**src/rtl/kernel_run_ctrl.sv**
```systemverilog
// Run sequencer for an HLS kernel: synchronised trigger, counted or continuous
// ap_start/ap_ready/ap_done runs with idle gap, dataset stepping and per-run watchdog.
//   state | meaning
//   IDLE  | no campaign, waiting for a trigger rise with the kernel idle
//   RUN   | kernel invocation in flight, latency counting
//   GAP   | idle cycles with ap_start low between runs
module kernel_run_ctrl #(
  parameter int RUN_W          = 16,
  parameter int DATASET_NUM    = 8,
  parameter int GAP_CYCLES     = 4,
  parameter int TIMEOUT_CYCLES = 1000000,
  localparam int DS_W  = (DATASET_NUM > 1) ? $clog2(DATASET_NUM) : 1,
  localparam int GAP_W = (GAP_CYCLES > 1) ? $clog2(GAP_CYCLES) : 1
) (
  input  logic             ap_clk,
  input  logic             ap_rst_n,
  input  logic             trig,
  input  logic [RUN_W-1:0] run_count,
  output logic             ap_start,
  input  logic             ap_ready,
  input  logic             ap_done,
  input  logic             ap_idle,
  output logic [DS_W-1:0]  dataset_idx,
  output logic             ds_advance,
  output logic             busy,
  output logic [RUN_W-1:0] runs_done,
  output logic [31:0]      last_latency,
  output logic             timeout,
  output logic             campaign_done
);

  typedef enum logic [1:0] {S_IDLE, S_RUN, S_GAP} state_t;

  localparam logic [31:0]     TO_LIM  = 32'(TIMEOUT_CYCLES);
  localparam logic [DS_W-1:0] DS_LAST = DS_W'(DATASET_NUM - 1);

  state_t state_q, state_d;
  logic trig_s1_q, trig_s2_q, trig_s3_q, rise;
  logic start_q, start_d, busy_q, busy_d, adv_q, adv_d, cdone_q, cdone_d, to_q, to_d;
  logic [RUN_W-1:0] cnt_q, cnt_d, runs_q, runs_d, runs_inc;
  logic [DS_W-1:0]  ds_q, ds_d;
  logic [31:0]      lat_q, lat_d, last_lat_q, last_lat_d;
  logic [GAP_W-1:0] gap_q, gap_d;

  assign rise     = trig_s2_q & ~trig_s3_q;
  assign runs_inc = runs_q + 1'b1;

  always_ff @(posedge ap_clk or negedge ap_rst_n) begin
    if (!ap_rst_n) begin
      trig_s1_q  <= 1'b0;
      trig_s2_q  <= 1'b0;
      trig_s3_q  <= 1'b0;
      state_q    <= S_IDLE;
      start_q    <= 1'b0;
      busy_q     <= 1'b0;
      adv_q      <= 1'b0;
      cdone_q    <= 1'b0;
      to_q       <= 1'b0;
      cnt_q      <= '0;
      runs_q     <= '0;
      ds_q       <= '0;
      lat_q      <= '0;
      last_lat_q <= '0;
      gap_q      <= '0;
    end else begin
      trig_s1_q  <= trig;
      trig_s2_q  <= trig_s1_q;
      trig_s3_q  <= trig_s2_q;
      state_q    <= state_d;
      start_q    <= start_d;
      busy_q     <= busy_d;
      adv_q      <= adv_d;
      cdone_q    <= cdone_d;
      to_q       <= to_d;
      cnt_q      <= cnt_d;
      runs_q     <= runs_d;
      ds_q       <= ds_d;
      lat_q      <= lat_d;
      last_lat_q <= last_lat_d;
      gap_q      <= gap_d;
    end
  end

  always_comb begin
    state_d    = state_q;
    start_d    = start_q;
    busy_d     = busy_q;
    adv_d      = 1'b0;
    cdone_d    = 1'b0;
    to_d       = to_q;
    cnt_d      = cnt_q;
    runs_d     = runs_q;
    ds_d       = ds_q;
    lat_d      = lat_q;
    last_lat_d = last_lat_q;
    gap_d      = gap_q;
    case (state_q)
      S_IDLE: begin
        start_d = 1'b0;
        busy_d  = 1'b0;
        if (rise && ap_idle) begin
          cnt_d   = run_count;
          runs_d  = '0;
          to_d    = 1'b0;
          ds_d    = '0;
          busy_d  = 1'b1;
          start_d = 1'b1;
          lat_d   = 32'd1;
          state_d = S_RUN;
        end
      end
      S_RUN: begin
        if (lat_q != '1) lat_d = lat_q + 32'd1;
        if (ap_ready) start_d = 1'b0;
        if (ap_done) begin
          last_lat_d = lat_q;
          runs_d     = runs_inc;
          ds_d       = (ds_q == DS_LAST) ? '0 : ds_q + 1'b1;
          adv_d      = 1'b1;
          if (((cnt_q != '0) && (runs_inc == cnt_q)) || ((cnt_q == '0) && !trig_s2_q)) begin
            cdone_d = 1'b1;
            busy_d  = 1'b0;
            start_d = 1'b0;
            state_d = S_IDLE;
          end else if (GAP_CYCLES == 0) begin
            start_d = 1'b1;
            lat_d   = 32'd1;
          end else begin
            start_d = 1'b0;
            gap_d   = GAP_W'(GAP_CYCLES - 1);
            state_d = S_GAP;
          end
        end else if ((TIMEOUT_CYCLES != 0) && (lat_q == TO_LIM)) begin
          // runs_done and last_latency keep the last good run
          to_d    = 1'b1;
          cdone_d = 1'b1;
          busy_d  = 1'b0;
          start_d = 1'b0;
          state_d = S_IDLE;
        end
      end
      S_GAP: begin
        start_d = 1'b0;
        if (gap_q == '0) begin
          start_d = 1'b1;
          lat_d   = 32'd1;
          state_d = S_RUN;
        end else begin
          gap_d = gap_q - 1'b1;
        end
      end
      default: state_d = S_IDLE;
    endcase
  end

  assign ap_start      = start_q;
  assign busy          = busy_q;
  assign ds_advance    = adv_q;
  assign campaign_done = cdone_q;
  assign timeout       = to_q;
  assign runs_done     = runs_q;
  assign dataset_idx   = ds_q;
  assign last_latency  = last_lat_q;

endmodule

```
**config.mk**
```make
export PLATFORM = asap7
export DESIGN_NAME = kernel_run_ctrl
export DESIGN_NICKNAME = d
export VERILOG_FILES = /design/src/rtl/kernel_run_ctrl.sv
export SDC_FILE = /design/constraint.sdc
export NUM_CORES = 1
export LEC_CHECK = 0
export ABC_AREA = 1
export BUFFER_PORTS_ARGS = -buffer_cell BUFx2_ASAP7_75t_R
export CAP_MARGIN = 20
export CORE_UTILIZATION = 55
export CORNER = TC
export DETAILED_ROUTE_END_ITERATION = 8
export PLACE_DENSITY = 0.86
export SYNTH_ARGS = -nofsm -noshare
export SYNTH_HDL_FRONTEND = slang
export SYNTH_SLANG_ARGS = --single-unit
```
**constraint.sdc**
```tcl
# times in ps, capacitances in fF
create_clock -name ap_clk -period 450 [get_ports ap_clk]
set_clock_uncertainty 10 [all_clocks]
set_input_delay 67.5 -clock ap_clk [delete_from_list [all_inputs] [get_ports ap_clk]]
set_output_delay 67.5 -clock ap_clk [all_outputs]
set_load 2 [all_outputs]
```
* After elaboration in Yosys (flattened, before gate mapping)
Index checks and enable logic that the tools add are counted.
** Cells by class
- Muxes and demuxes :: 41
- Reductions and logical operators :: 21
- Add/sub/neg operators :: 4
- Bitwise operators :: 2
- Equal/unequal tests :: 17
** Operators with widths (count)
- 32-bit two-way mux :: 3
- 32-bit one-hot mux with 3 select lines :: 1
- 32-bit by 1-bit adder with 32-bit output, second input constant :: 1
- 32-bit by 20-bit equality test with 1-bit output, second input constant :: 1
- 16-bit two-way mux :: 2
- 32-bit != test, second input constant :: 1
- 16-bit one-hot mux with 2 select lines :: 1
- 1-bit two-way mux :: 17
- 16-bit by 1-bit adder with 16-bit output, second input constant :: 1
- 16-bit equality test :: 1
- 16-bit logical NOT :: 1
- 2-bit two-way mux :: 8
- 2-bit != test, second input constant :: 8
- 16-bit nonzero test :: 1
- 4-bit AND reduction :: 3
- 3-bit two-way mux :: 3
- 3-bit AND reduction :: 3
- 3-bit != test, second input constant :: 2
- 2-bit one-hot mux with 3 select lines :: 1
- 3-bit one-hot mux with 2 select lines :: 1
- 2-bit AND reduction :: 3
- 2-bit logical NOT :: 2
- 4-bit != test, second input constant :: 1
- 1-bit one-hot mux with 2 select lines :: 2
- other kinds (14) :: 17
** Storage, ports and cells
- Bits in registers :: 111
- Word-level logic and storage cells :: 100
- Output and inout port bits :: 56
- Input port bits :: 22

* Longest topological paths before layout
Gate-level depths: netlist of the first run.
- Depth after elaboration :: 7
- Depth in mapped cells :: 13
- Depth with buffers taken out :: 12

* Worst setup path before layout of the first run
No wires, ideal clock.
- Path type :: register to register
- Start point :: register lat_q[1]
- End point :: register lat_q[18]
- Arrival :: 343.4 ps
- Library setup time :: 28.6 ps
- Buffers on the path :: 1
- Path slack :: 68.1 ps
- Clock period less this slack :: 381.9 ps
- Required time :: 411.4 ps
- Stages on the path, launching flop included :: 13
- Cells stage by stage :: DFFASRHQNx1 > NOR2x2 > NAND2x2 > NOR2x2 > AND3x2 > AND3x4 > NAND2x2 > NOR2x2 > NAND3x2 > OAI21x1 > INVx4 > BUFx6f > OAI21x1
** Between the ends
- Cells in the longest elaborated chain, start to end :: 3
- Elaborated cells on any way between the ends :: 6
- Classes of those cells :: add/sub: 1; eq/ne: 2; mux: 2; reduce/logical: 1
** Ends and longest elaborated chain
- start, declared :: RTL line 42 : logic [31:0] lat_q, lat_d, last_lat_q, last_lat_d;
- start signal, assigned :: RTL line 78 : lat_q <= lat_d;
- 32-bit by 1-bit adder with 32-bit output or 32-bit != test (tied branches) :: RTL line 113 : if (lat_q != '1) lat_d = lat_q + 32'd1;
- 32-bit two-way mux or 2-bit != test (tied branches)
- 32-bit one-hot mux with 3 select lines or 4-bit AND reduction (tied branches)
Several ways; a longest one is shown, not always the timed one. The select of a mux whose other input is x is not followed.
A chain may end at the register's enable or synchronous reset.

* Worst setup path in the final report of the first run
- Start point :: register lat_q[1]
- End point :: register state_q[0]
** Between the ends
- Cells in the longest elaborated chain, start to end :: 3
** Ends and longest elaborated chain
- 32-bit by 20-bit equality test with 1-bit output :: RTL line 133 : end else if ((TIMEOUT_CYCLES != 0) && (lat_q == TO_LIM)) begin
- 3-bit != test (no line)
- 3-bit AND reduction (no line)
- end signal, assigned :: RTL line 69 : state_q <= state_d;
- end, declared :: RTL line 37 : state_t state_q, state_d;
Every way passes these cells.

==> impl_metrics.yaml, run 1 <==
synth:
  yosys.area_share.simple: 0.2266
  seq_area_frac_synth: 0.4647
  synth-adder-area-share: 0
  synthCells: 636
  synth.avg_cell_area_um2: 0.1424
  async_flop_share: 1.000
  ys.warnings.count: 1
  synthDistinctLibCells: 37
  synth_compound_area_frac: 0.1773
  synth_flop_cell: "DFFASRHQNx1"
  synth_comb_area_leader: "simple AND/OR/NAND/NOR gates"
  syn_area_um2: 90.54
  yosys_register_bits: 111
  synth-xor-area-share: 0.05137
sta:
  fin_crit_ps: 427.5
  period_share: 0.9500
  setup-tns-final_ps: 0
  final_max_slew_viol_count: 0
  setup_viol: 0
  final_hold_viol_count: 0
  max_slew_margin: 0.2933
  rsz0062_at_grt: "false"
  fmax_mhz: 2339
  worst_slew_pin_slew_ps: 226.1
worst_setup_path:
  critPathLaunch: "lat_q[1]$_DFFE_PN0P_"
  cpLargestDelayFamily: "simple AND/OR/NAND/NOR gates"
  path_class: "register to register"
  cp-endpoint: "state_q[0]$_DFFE_PN0P_"
  critical_path.most_common_cell: "NOR2x2"
  crit_slowest_cell: "DFFASRHQNx1"
  reg2reg_setup_slack_ps: 23
  worst_ep_required_time_ps: 492
  cp_num_cells: 11
  crit_arrival_ps: 470
  r2r_end: "state_q[0]$_DFFE_PN0P_"
  crit_chain: "NOR2x2 > NAND2x2 > NOR2x2 > AND3x2 > AND3x4 > NAND2x2 > NOR2x2 > NAND3x2 > OAI21x1 > INVx4 > AO21x2"
  cp_num_buf_inv: 1
  crit_path_start_kind: "register"
  slowest_delay_ps: 85
  worst_setup_path_end_kind: "register"
  r2r_start: "lat_q[1]$_DFFE_PN0P_"
  worst-path-max-fanout: 30
  rr_worst_depth: 11
global_routing:
  grt_max_degree: 67
  grt_overflow: 0
  grt_pass1_vias: 5548
  grt_first_pass_wirelength_um: 2709
  grt_usage: 0.09334
power:
  p_per_area_nw_per_um2: 8959
  irDropWorstVdd_mv: 3.183
  p_leak_nw: 71.87
drt:
  drt_iter0_drc: 165
  wirelength_um: 1659
  ant_nets: 0
  via_count: 6192
  drc: 0
  dr.pass1.iters: 4
  wl_per_cell_um: 1.801
  viasPerCell: 6.723
placed_design:
  routabilityCongestion: 0.5789
  hpwl_um: 1253
  port_buffers: 77
  dp_cells: 901
die:
  initial_core_util: 0.5575
  die_area_um2: 219.9
  core_um2: 162.4
  die_w_um: 14.83
  io-pin-count: 78
  die_y_um: 14.83
  row_count: 47
job:
  maxCapViolations: 0
clocking:
  clock_sinks: 111
  clock-root-buffer: "BUFx4"
  htree_levels: 3
  clk_latency_ps: 69
  cts_inserted_buffers: 9
  cts_tree: "built"
  clkSlewWorstSetupHoldPaths_ps: 31
  clockBufferDepth: 2
  postCtsSetupRepairBufs: 0
finish:
  layout.cells.non_filler: 921
  fillCellCount: 868
  area_growth_pct: 15.20
  final_nets: 844
  drive_gt1_frac: 0.1983
  n_antenna_cell: 0
min_path:
  holdPathStages: 2
  holdCritPathClass: "primary input to register"
outcome:
  status: "completed"
[routing by layer]
| metal | vias up | part of all wire | GRT usage | wire [µm] |
|---|---|---|---|---|
| M7 | - | 0 | 0 | 0 |
| M6 | 0 | 0 | 0 | 0 |
| M5 | 0 | 0.036 | 0.03229 | 59 |
| M4 | 65 | 0.12 | 0.02045 | 191 |
| M3 | 440 | 0.48 | 0.1782 | 791 |
| M2 | 3375 | 0.37 | 0.2291 | 616 |
| M1 | 2312 | - | - | - |
[cell type report]
type                            count  area, µm²  area share
Clock buffer                       12      1.400     0.01342
Clock inverter                      4     0.3208    0.003075
Inverter                          116      5.132     0.04920
Multi-Input combinational cell    386      41.22      0.3952
Sequential cell                   111      42.08      0.4034
Tap cell                           94      2.741     0.02628
Tie cell                          111      4.855     0.04655
Timing Repair Buffer               87      6.561     0.06290
[report_power, final]
| group | internal, mW | switching (mW) | total, mW |
|---|---|---|---|
| clock | 0.0610 | 0.0956 | 0.157 |
| combinational | 0.163 | 0.262 | 0.425 |
| sequential | 0.284 | 0.0692 | 0.353 |
[worst min-delay path by stage]
stage                                   start              endpoint  slack, ps
after floorplan                      ap_rst_n  ap_start$_DFFE_PN0P_         36
after global placement    trig_s1_q$_DFF_PN0_   trig_s2_q$_DFF_PN0_         37
after CTS                                trig   trig_s1_q$_DFF_PN0_          1
after detailed placement  trig_s1_q$_DFF_PN0_   trig_s2_q$_DFF_PN0_         38
final                            run_count[7]  cnt_q[7]$_DFFE_PN0P_          4
after global routing             run_count[7]  cnt_q[7]$_DFFE_PN0P_        0.2
[kinds of logic (layout without fill, tap and decap cells)]
| logic type | count (synthesis) | count (layout) |
|---|---|---|
| other | 1 | 111 |
| XOR/XNOR | 29 | 29 |
| flip-flops | 111 | 111 |
| AND/OR/NAND/NOR | 209 | 209 |
| AO/OA/AOI/OAI | 148 | 148 |
| buffers and inverters | 138 | 219 |
[cells in the final DEF, fill, tap and decap left out, types with 24 or more instances in the layout]
cell type and instances:
AND3x1 25, AO21x1 66, BUFx2 81, DFFASRHQNx1 111
INVx1 114, NAND2x1 47, NOR2x1 75, OAI21x1 24
OAI22x1 25, TIEHIx1 111, XOR2x2 26
[through the flow]
step | area [µm²] | util | worst slack [ps] | hold WS, ps | power [mW]
final | 104.3 | 0.6422 | 22.51 | 3.626 | 0.9345
after global routing | 104.3 | 0.6422 | 8.174 | 0.1650 | 0.9718
after CTS | 104.1 | 0.6409 | 25.68 | 1.325 | 0.9363
after detailed placement | 102.3 | 0.6299 | 29.26 | 38.09 | 0.7829
after global placement | 102.3 | 0.6299 | 36.26 | 37.01 | 0.7770
after floorplan | 95.35 | - | 68.05 | 36.34 | 0.7334
[synthesized netlist by cell type, drive strengths merged (8+ instances only)]
cell type	instances	area [µm²]
AND2	11	0.9623
AND3	27	2.493
AND4	10	1.021
AO21	67	5.876
AO32	9	1.050
AOI21	14	1.633
BUF	22	2.070
DFFASRHQN	111	42.08
INV	116	5.132
NAND2	50	4.549
NAND3	9	1.575
NOR2	81	7.436
OAI21	24	2.799
OAI22	25	3.645
OR3	8	0.6998
XOR2	26	4.170
[timing repair]
item	in CTS	in global routing
endpoints found under the hold margin	1	3
gates resized for setup	0	0
hold buffers	1	3
[worst reg2reg max path, stage delays in order (launching register included)]
cell	delay [ps]
DFFASRHQNx1	85
NOR2x2	26
NAND2x2	20
NOR2x2	16
AND3x2	28
AND3x4	29
NAND2x2	23
NOR2x2	27
NAND3x2	26
OAI21x1	30
INVx4	54
AO21x2	37
[sequential cells by signal (all words and copies together) (netlist names)]
signal,cells
campaign_done,1
last_latency,32
trig_s1_q,1
trig_s2_q,1
ap_start,1
busy,1
ds_advance,1
trig_s3_q,1
lat_q,32
dataset_idx,3
timeout,1
runs_done,16
state_q,2
cnt_q,16
gap_q,2
Note: power is estimated with default switching activity, not from simulation.
==> run 2, diff against run 1 <==
--- a/config.mk
+++ b/config.mk
@@ -5,11 +5,12 @@
 export SDC_FILE = /design/constraint.sdc
 export NUM_CORES = 1
 export LEC_CHECK = 0
-export ABC_AREA = 1
+export ABC_AREA = 0
 export BUFFER_PORTS_ARGS = -buffer_cell BUFx2_ASAP7_75t_R
 export CAP_MARGIN = 20
 export CORE_UTILIZATION = 55
 export CORNER = TC
+export CTS_BUF_LIST = BUFx4_ASAP7_75t_R BUFx8_ASAP7_75t_R
 export DETAILED_ROUTE_END_ITERATION = 8
 export PLACE_DENSITY = 0.86
 export SYNTH_ARGS = -nofsm -noshare
==> impl_metrics.yaml, run 2 <==
outcome:
  status: "completed"
global_routing:
  grt_first_pass_wirelength_um: 2822
  grt_overflow: 0
  grt_usage: 0.1009
  grt_pass1_vias: 5891
  grt_max_degree: 64
drt:
  viasPerCell: 7.056
  drc: 0
  via_count: 6513
  wirelength_um: 1761
  m3_length_um: 864
  ant_nets: 0
  drt_iter0_drc: 147
  wl_per_cell_um: 1.908
  dr.pass1.iters: 4
  wirelength_m2_um: 630
  wl_m4_um: 210
finish:
  area_growth_pct: 18.32
  n_antenna_cell: 0
  layout.cells.non_filler: 923
  final_nets: 848
  drive_gt1_frac: 0.3141
  fillCellCount: 784
  final_cell_mix: "DFFASRHQNx1, TIEHIx1, BUFx2, INVx1, OA21x2"
  multiInputGateArea_um2: 39.88
  ff_latch_area_um2: 42.08
die:
  die_w_um: 14.67
  die_area_um2: 215.3
  io-pin-count: 78
  core_um2: 156.9
  die_y_um: 14.67
  initial_core_util: 0.5628
  row_count: 46
placed_design:
  place_ws_ps: 22.00
  routabilityCongestion: 0.5773
  hpwl_um: 1302
  port_buffers: 77
  dp_cells: 898
sta:
  period_share: 0.9818
  setup_viol: 0
  rsz0062_at_grt: "false"
  max_slew_margin: 0.3025
  worst_slew_pin_slew_ps: 223.2
  fmax_mhz: 2263
  final_hold_viol_count: 0
  setup-tns-final_ps: 0
  setup_ws_ps: 8.187
  final_max_slew_viol_count: 0
  fin_crit_ps: 441.8
clocking:
  clkSlewWorstSetupHoldPaths_ps: 32
  cts_tree: "built"
  htree_levels: 3
  clk_latency_ps: 68
  clock_sinks: 111
  clockBufferDepth: 2
  clock-root-buffer: "BUFx4"
  cts.repair.resized: 0
  cts_inserted_buffers: 9
  postCtsSetupRepairBufs: 0
synth:
  yosys_register_bits: 111
  synthCells: 620
  synth.avg_cell_area_um2: 0.1425
  synth.most_common_cell: "DFFASRHQNx1"
  synth_flop_cell: "DFFASRHQNx1"
  async_flop_share: 1.000
  netlist_top_cells_count: "DFFASRHQNx1, INVx1, OA21x2"
  syn_area_um2: 88.33
  ys.warnings.count: 1
  synthTopCellsByArea: "DFFASRHQNx1, OA21x2, NAND2x1"
  synthDistinctLibCells: 31
  yosys.area.top_type: "DFFASRHQNx1"
  yosys.area.top_type_share: 0.4764
  seq_area_frac_synth: 0.4764
worst_setup_path:
  crit_chain: "OR4x1 > OR5x1 > OR5x1 > OAI21x1 > BUFx6f > OR2x2 > OA21x2"
  crit_path_start_kind: "register"
  crit_arrival_ps: 483
  critical_path.most_common_cell: "OR5x1"
  worst_setup_path_end_kind: "register"
  slowest_delay_ps: 75
  cp_num_buf_inv: 1
  cpLargestDelayFamily: "simple AND/OR/NAND/NOR gates"
  worst-path-max-fanout: 18
  worst_ep_required_time_ps: 492
  crit_slowest_cell: "OR5x1"
  path_class: "register to register"
min_path:
  holdCritPathClass: "primary input to asynchronous set/reset pin"
job:
  maxCapViolations: 0
power:
  internal_power_mw: 0.7440
  pwr-share-seq: 0.382
  power.share.clock: 0.123
  p_total_mw: 1.211
  p_per_area_nw_per_um2: 11590
  p_leak_nw: 74.16
  p_sw_frac: 0.3855
  switchingPower_mw: 0.4667
  irDropWorstVdd_mv: 2.753
  power_frac_comb: 0.495
## run 2: metal layers
| metal | vias to the layer above | GRT usage | part of all wire |
|---|---|---|---|
| M1 | 2388 | - | - |
| M2 | 3570 | 0.2405 | 0.36 |
| M3 | 494 | 0.1979 | 0.49 |
| M4 | 61 | 0.02587 | 0.12 |
| M5 | 0 | 0.03142 | 0.032 |
| M6 | 0 | 0 | 0 |
| M7 | - | 0 | 0 |
## run 2: what timing repair did
action / in CTS / in global routing
setup endpoints to repair: 0 / 0
hold buffers: 1 / 8
hold endpoints to repair: 1 / 8
## run 2: path summary, 6_finish.rpt
path	slack [ps]	to	cells past startpoint	start
max in group asynchronous	274	state_q[1]$_DFFE_PN0P_	2	ap_rst_n
hold reg to reg	35	trig_s2_q$_DFF_PN0_	1	trig_s1_q$_DFF_PN0_
setup reg to reg	8	lat_q[0]$_DFFE_PN0P_	7	lat_q[3]$_DFFE_PN0P_
hold / removal	2	last_latency[18]$_DFFE_PN0P_	1	ap_rst_n
min in group ap_clk	4	cnt_q[9]$_DFFE_PN0P_	2	run_count[9]
setup / recovery	8	lat_q[0]$_DFFE_PN0P_	7	lat_q[3]$_DFFE_PN0P_
## run 2: cell families after synthesis
logic type	Yosys count	synth area share
compound gates	157	0.1845
flops	111	0.4764
buf+inv	117	0.07164
simple gates	211	0.2252
xor+xnor	23	0.04176
other cells	1	0.0004952
## run 2: cell type report
| type | instances | share of cell area |
|---|---|---|
| clock buffers | 10 | 0.01046 |
| repair buffers | 122 | 0.09249 |
| flip-flops and latches | 111 | 0.4026 |
| tie cells | 111 | 0.04646 |
| multi-input cells | 391 | 0.3816 |
| clock inverters | 6 | 0.006975 |
| well taps | 92 | 0.02567 |
| inverters | 80 | 0.03376 |
## run 2: power groups by stage
stage | clock network (mW) | logic, mW | registers, mW
floorplan | 0 | 0.467 | 0.459
global placement | 0 | 0.585 | 0.468
detailed placement | 0 | 0.596 | 0.470
CTS | 0.150 | 0.598 | 0.461
global route | 0.159 | 0.626 | 0.467
finish | 0.149 | 0.599 | 0.463
## run 2: per-stage QoR
| stage | area [µm²] | hold WS, ps | utilization |
|---|---|---|---|
| 2_1_floorplan | 93.14 | 36.34 | - |
| 3_3_place_gp | 102.0 | 36.96 | 0.6501 |
| 3_5_place_dp | 102.0 | 37.50 | 0.6501 |
| 4_1_cts | 103.9 | 0.5989 | 0.6622 |
| 5_1_grt | 104.5 | 0.08218 | 0.6659 |
| 6_report | 104.5 | 2.476 | 0.6659 |
==> run 3, diff against run 2 <==
--- a/config.mk
+++ b/config.mk
@@ -8,11 +8,14 @@
 export ABC_AREA = 0
 export BUFFER_PORTS_ARGS = -buffer_cell BUFx2_ASAP7_75t_R
 export CAP_MARGIN = 20
-export CORE_UTILIZATION = 55
+export CELL_PAD_IN_SITES_DETAIL_PLACEMENT = 1
+export CELL_PAD_IN_SITES_GLOBAL_PLACEMENT = 1
+export CORE_MARGIN = 1
+export CORE_UTILIZATION = 49
 export CORNER = TC
 export CTS_BUF_LIST = BUFx4_ASAP7_75t_R BUFx8_ASAP7_75t_R
 export DETAILED_ROUTE_END_ITERATION = 8
-export PLACE_DENSITY = 0.86
+export PLACE_DENSITY = 0.93
 export SYNTH_ARGS = -nofsm -noshare
 export SYNTH_HDL_FRONTEND = slang
 export SYNTH_SLANG_ARGS = --single-unit
==> impl_metrics.yaml, run 3 (synthesis gave the netlist of run 2 again) <==
worst_setup_path:
  cp_num_cells: 8
  rr_worst_depth: 8
  worst_setup_path_end_kind: "register"
  crit_chain: "OR4x1 > BUFx3 > OR4x1 > XNOR2x2 > OR4x1 > OR5x1 > AND3x1 > OA31x2"
  crit_slowest_cell: "DFFASRHQNx1"
  critical_path.most_common_cell: "OR4x1"
  crit_path_start_kind: "register"
  worst-path-max-fanout: 10
  cpLargestDelayFamily: "simple AND/OR/NAND/NOR gates"
  path_class: "register to register"
  cp_num_buf_inv: 1
  reg2reg_setup_slack_ps: 25
  crit_arrival_ps: 479
  slowest_delay_ps: 80
  worst_ep_required_time_ps: 504
die:
  die_y_um: 15.43
  row_count: 49
  io-pin-count: 78
  die_w_um: 15.43
  initial_core_util: 0.4985
  core_um2: 177.2
  die_area_um2: 237.9
clocking:
  clock-root-buffer: "BUFx4"
  clock_sinks: 111
  clockBufferDepth: 2
  postCtsSetupRepairBufs: 0
  cts_tree: "built"
  cts-hold-fix-buffers: 1
  clk_latency_ps: 68
  cts_inserted_buffers: 9
  htree_levels: 3
  clkSlewWorstSetupHoldPaths_ps: 30
  cts.repair.resized: 0
min_path:
  holdPathStages: 2
  holdCritPathClass: "primary input to register"
placed_design:
  placed_cell_area_um2: 101.8
  hpwl_um: 1400
  dp_cells: 899
  place_ws_ps: 33.95
  port_buffers: 77
  routabilityCongestion: 0.5799
power:
  power.share.clock: 0.124
  p_total_mw: 1.211
  p_sw_frac: 0.3838
  internal_power_mw: 0.7463
  pwr-share-seq: 0.386
  power_frac_comb: 0.490
  p_leak_nw: 72.81
  switchingPower_mw: 0.4650
  p_per_area_nw_per_um2: 11700
  irDropWorstVdd_mv: 3.040
drt:
  wl_per_cell_um: 2.061
  ant_nets: 0
  drc: 0
  viasPerCell: 6.986
  wirelength_um: 1890
  drt_iter0_drc: 188
  via_count: 6406
  dr.pass1.iters: 4
global_routing:
  grt_pass1_vias: 6038
  grt_overflow: 0
  grt_first_pass_wirelength_um: 3037
  grt_usage: 0.09698
  grt_max_degree: 65
finish:
  area_growth_pct: 17.25
  design_area_um2: 103.6
  final_nets: 837
  ff_latch_area_um2: 42.08
  fin_util: 0.5845
  layout.cells.non_filler: 917
  multiInputGateArea_um2: 39.88
  n_antenna_cell: 0
  drive_gt1_frac: 0.3040
  final_cell_mix: "DFFASRHQNx1, TIEHIx1, INVx1, BUFx2, OA21x2"
  fillCellCount: 1287
sta:
  rsz0062_at_grt: "false"
  hold-worst-slack_ps: 5.116
  max_slew_margin: 0.5019
  fmax_mhz: 2353
  final_hold_viol_count: 0
  setup_ws_ps: 24.99
  setup_viol: 0
  worst_slew_pin_slew_ps: 159.4
  setup-tns-final_ps: 0
  period_share: 0.9445
  final_max_slew_viol_count: 0
  fin_crit_ps: 425.0
outcome:
  status: "completed"
job:
  maxCapViolations: 0
## run 3: final cells by class
class / instances / share of cell area
inverter: 80 / 0.03393
clock inverter: 3 / 0.002112
multi-input combinational: 391 / 0.3850
tie: 111 / 0.04688
tap: 98 / 0.02759
clock buffer: 12 / 0.01323
timing repair buffer: 111 / 0.08489
sequential: 111 / 0.4063
## run 3: power by group through the flow
stage	logic, mW	clock network, mW	registers (mW)
floorplan	0.467	0	0.459
global placement	0.577	0	0.471
detailed placement	0.591	0	0.475
CTS	0.594	0.151	0.467
global route	0.621	0.159	0.473
finish	0.593	0.151	0.467
## run 3: worst reg2reg max path, stage delays in order (launching register included)
cell         delay [ps]
DFFASRHQNx1          80
OR4x1                74
BUFx3                41
OR4x1                45
XNOR2x2              30
OR4x1                37
OR5x1                45
AND3x1               32
OA31x2               28
## run 3: per-layer routing
layer  vias to the layer above  wire length, µm  GRT usage
M7                           -                0          0
M6                           0                0          0
M5                           0               38    0.02389
M4                          48              167    0.02103
M3                         370              956     0.1984
M2                        3623              727     0.2299
M1                        2365                -          -
## run 3: path summary, 6_finish.rpt
| kind | from | endpoint |
|---|---|---|
| max | runs_done[0]$_DFFE_PN0P_ | gap_q[1]$_DFFE_PN0P_ |
| min | run_count[9] | cnt_q[9]$_DFFE_PN0P_ |
| max reg2reg | runs_done[0]$_DFFE_PN0P_ | gap_q[1]$_DFFE_PN0P_ |
| min reg2reg | trig_s1_q$_DFF_PN0_ | trig_s2_q$_DFF_PN0_ |
| max in group asynchronous | ap_rst_n | runs_done[5]$_DFFE_PN0P_ |
| min in group asynchronous | ap_rst_n | last_latency[15]$_DFFE_PN0P_ |
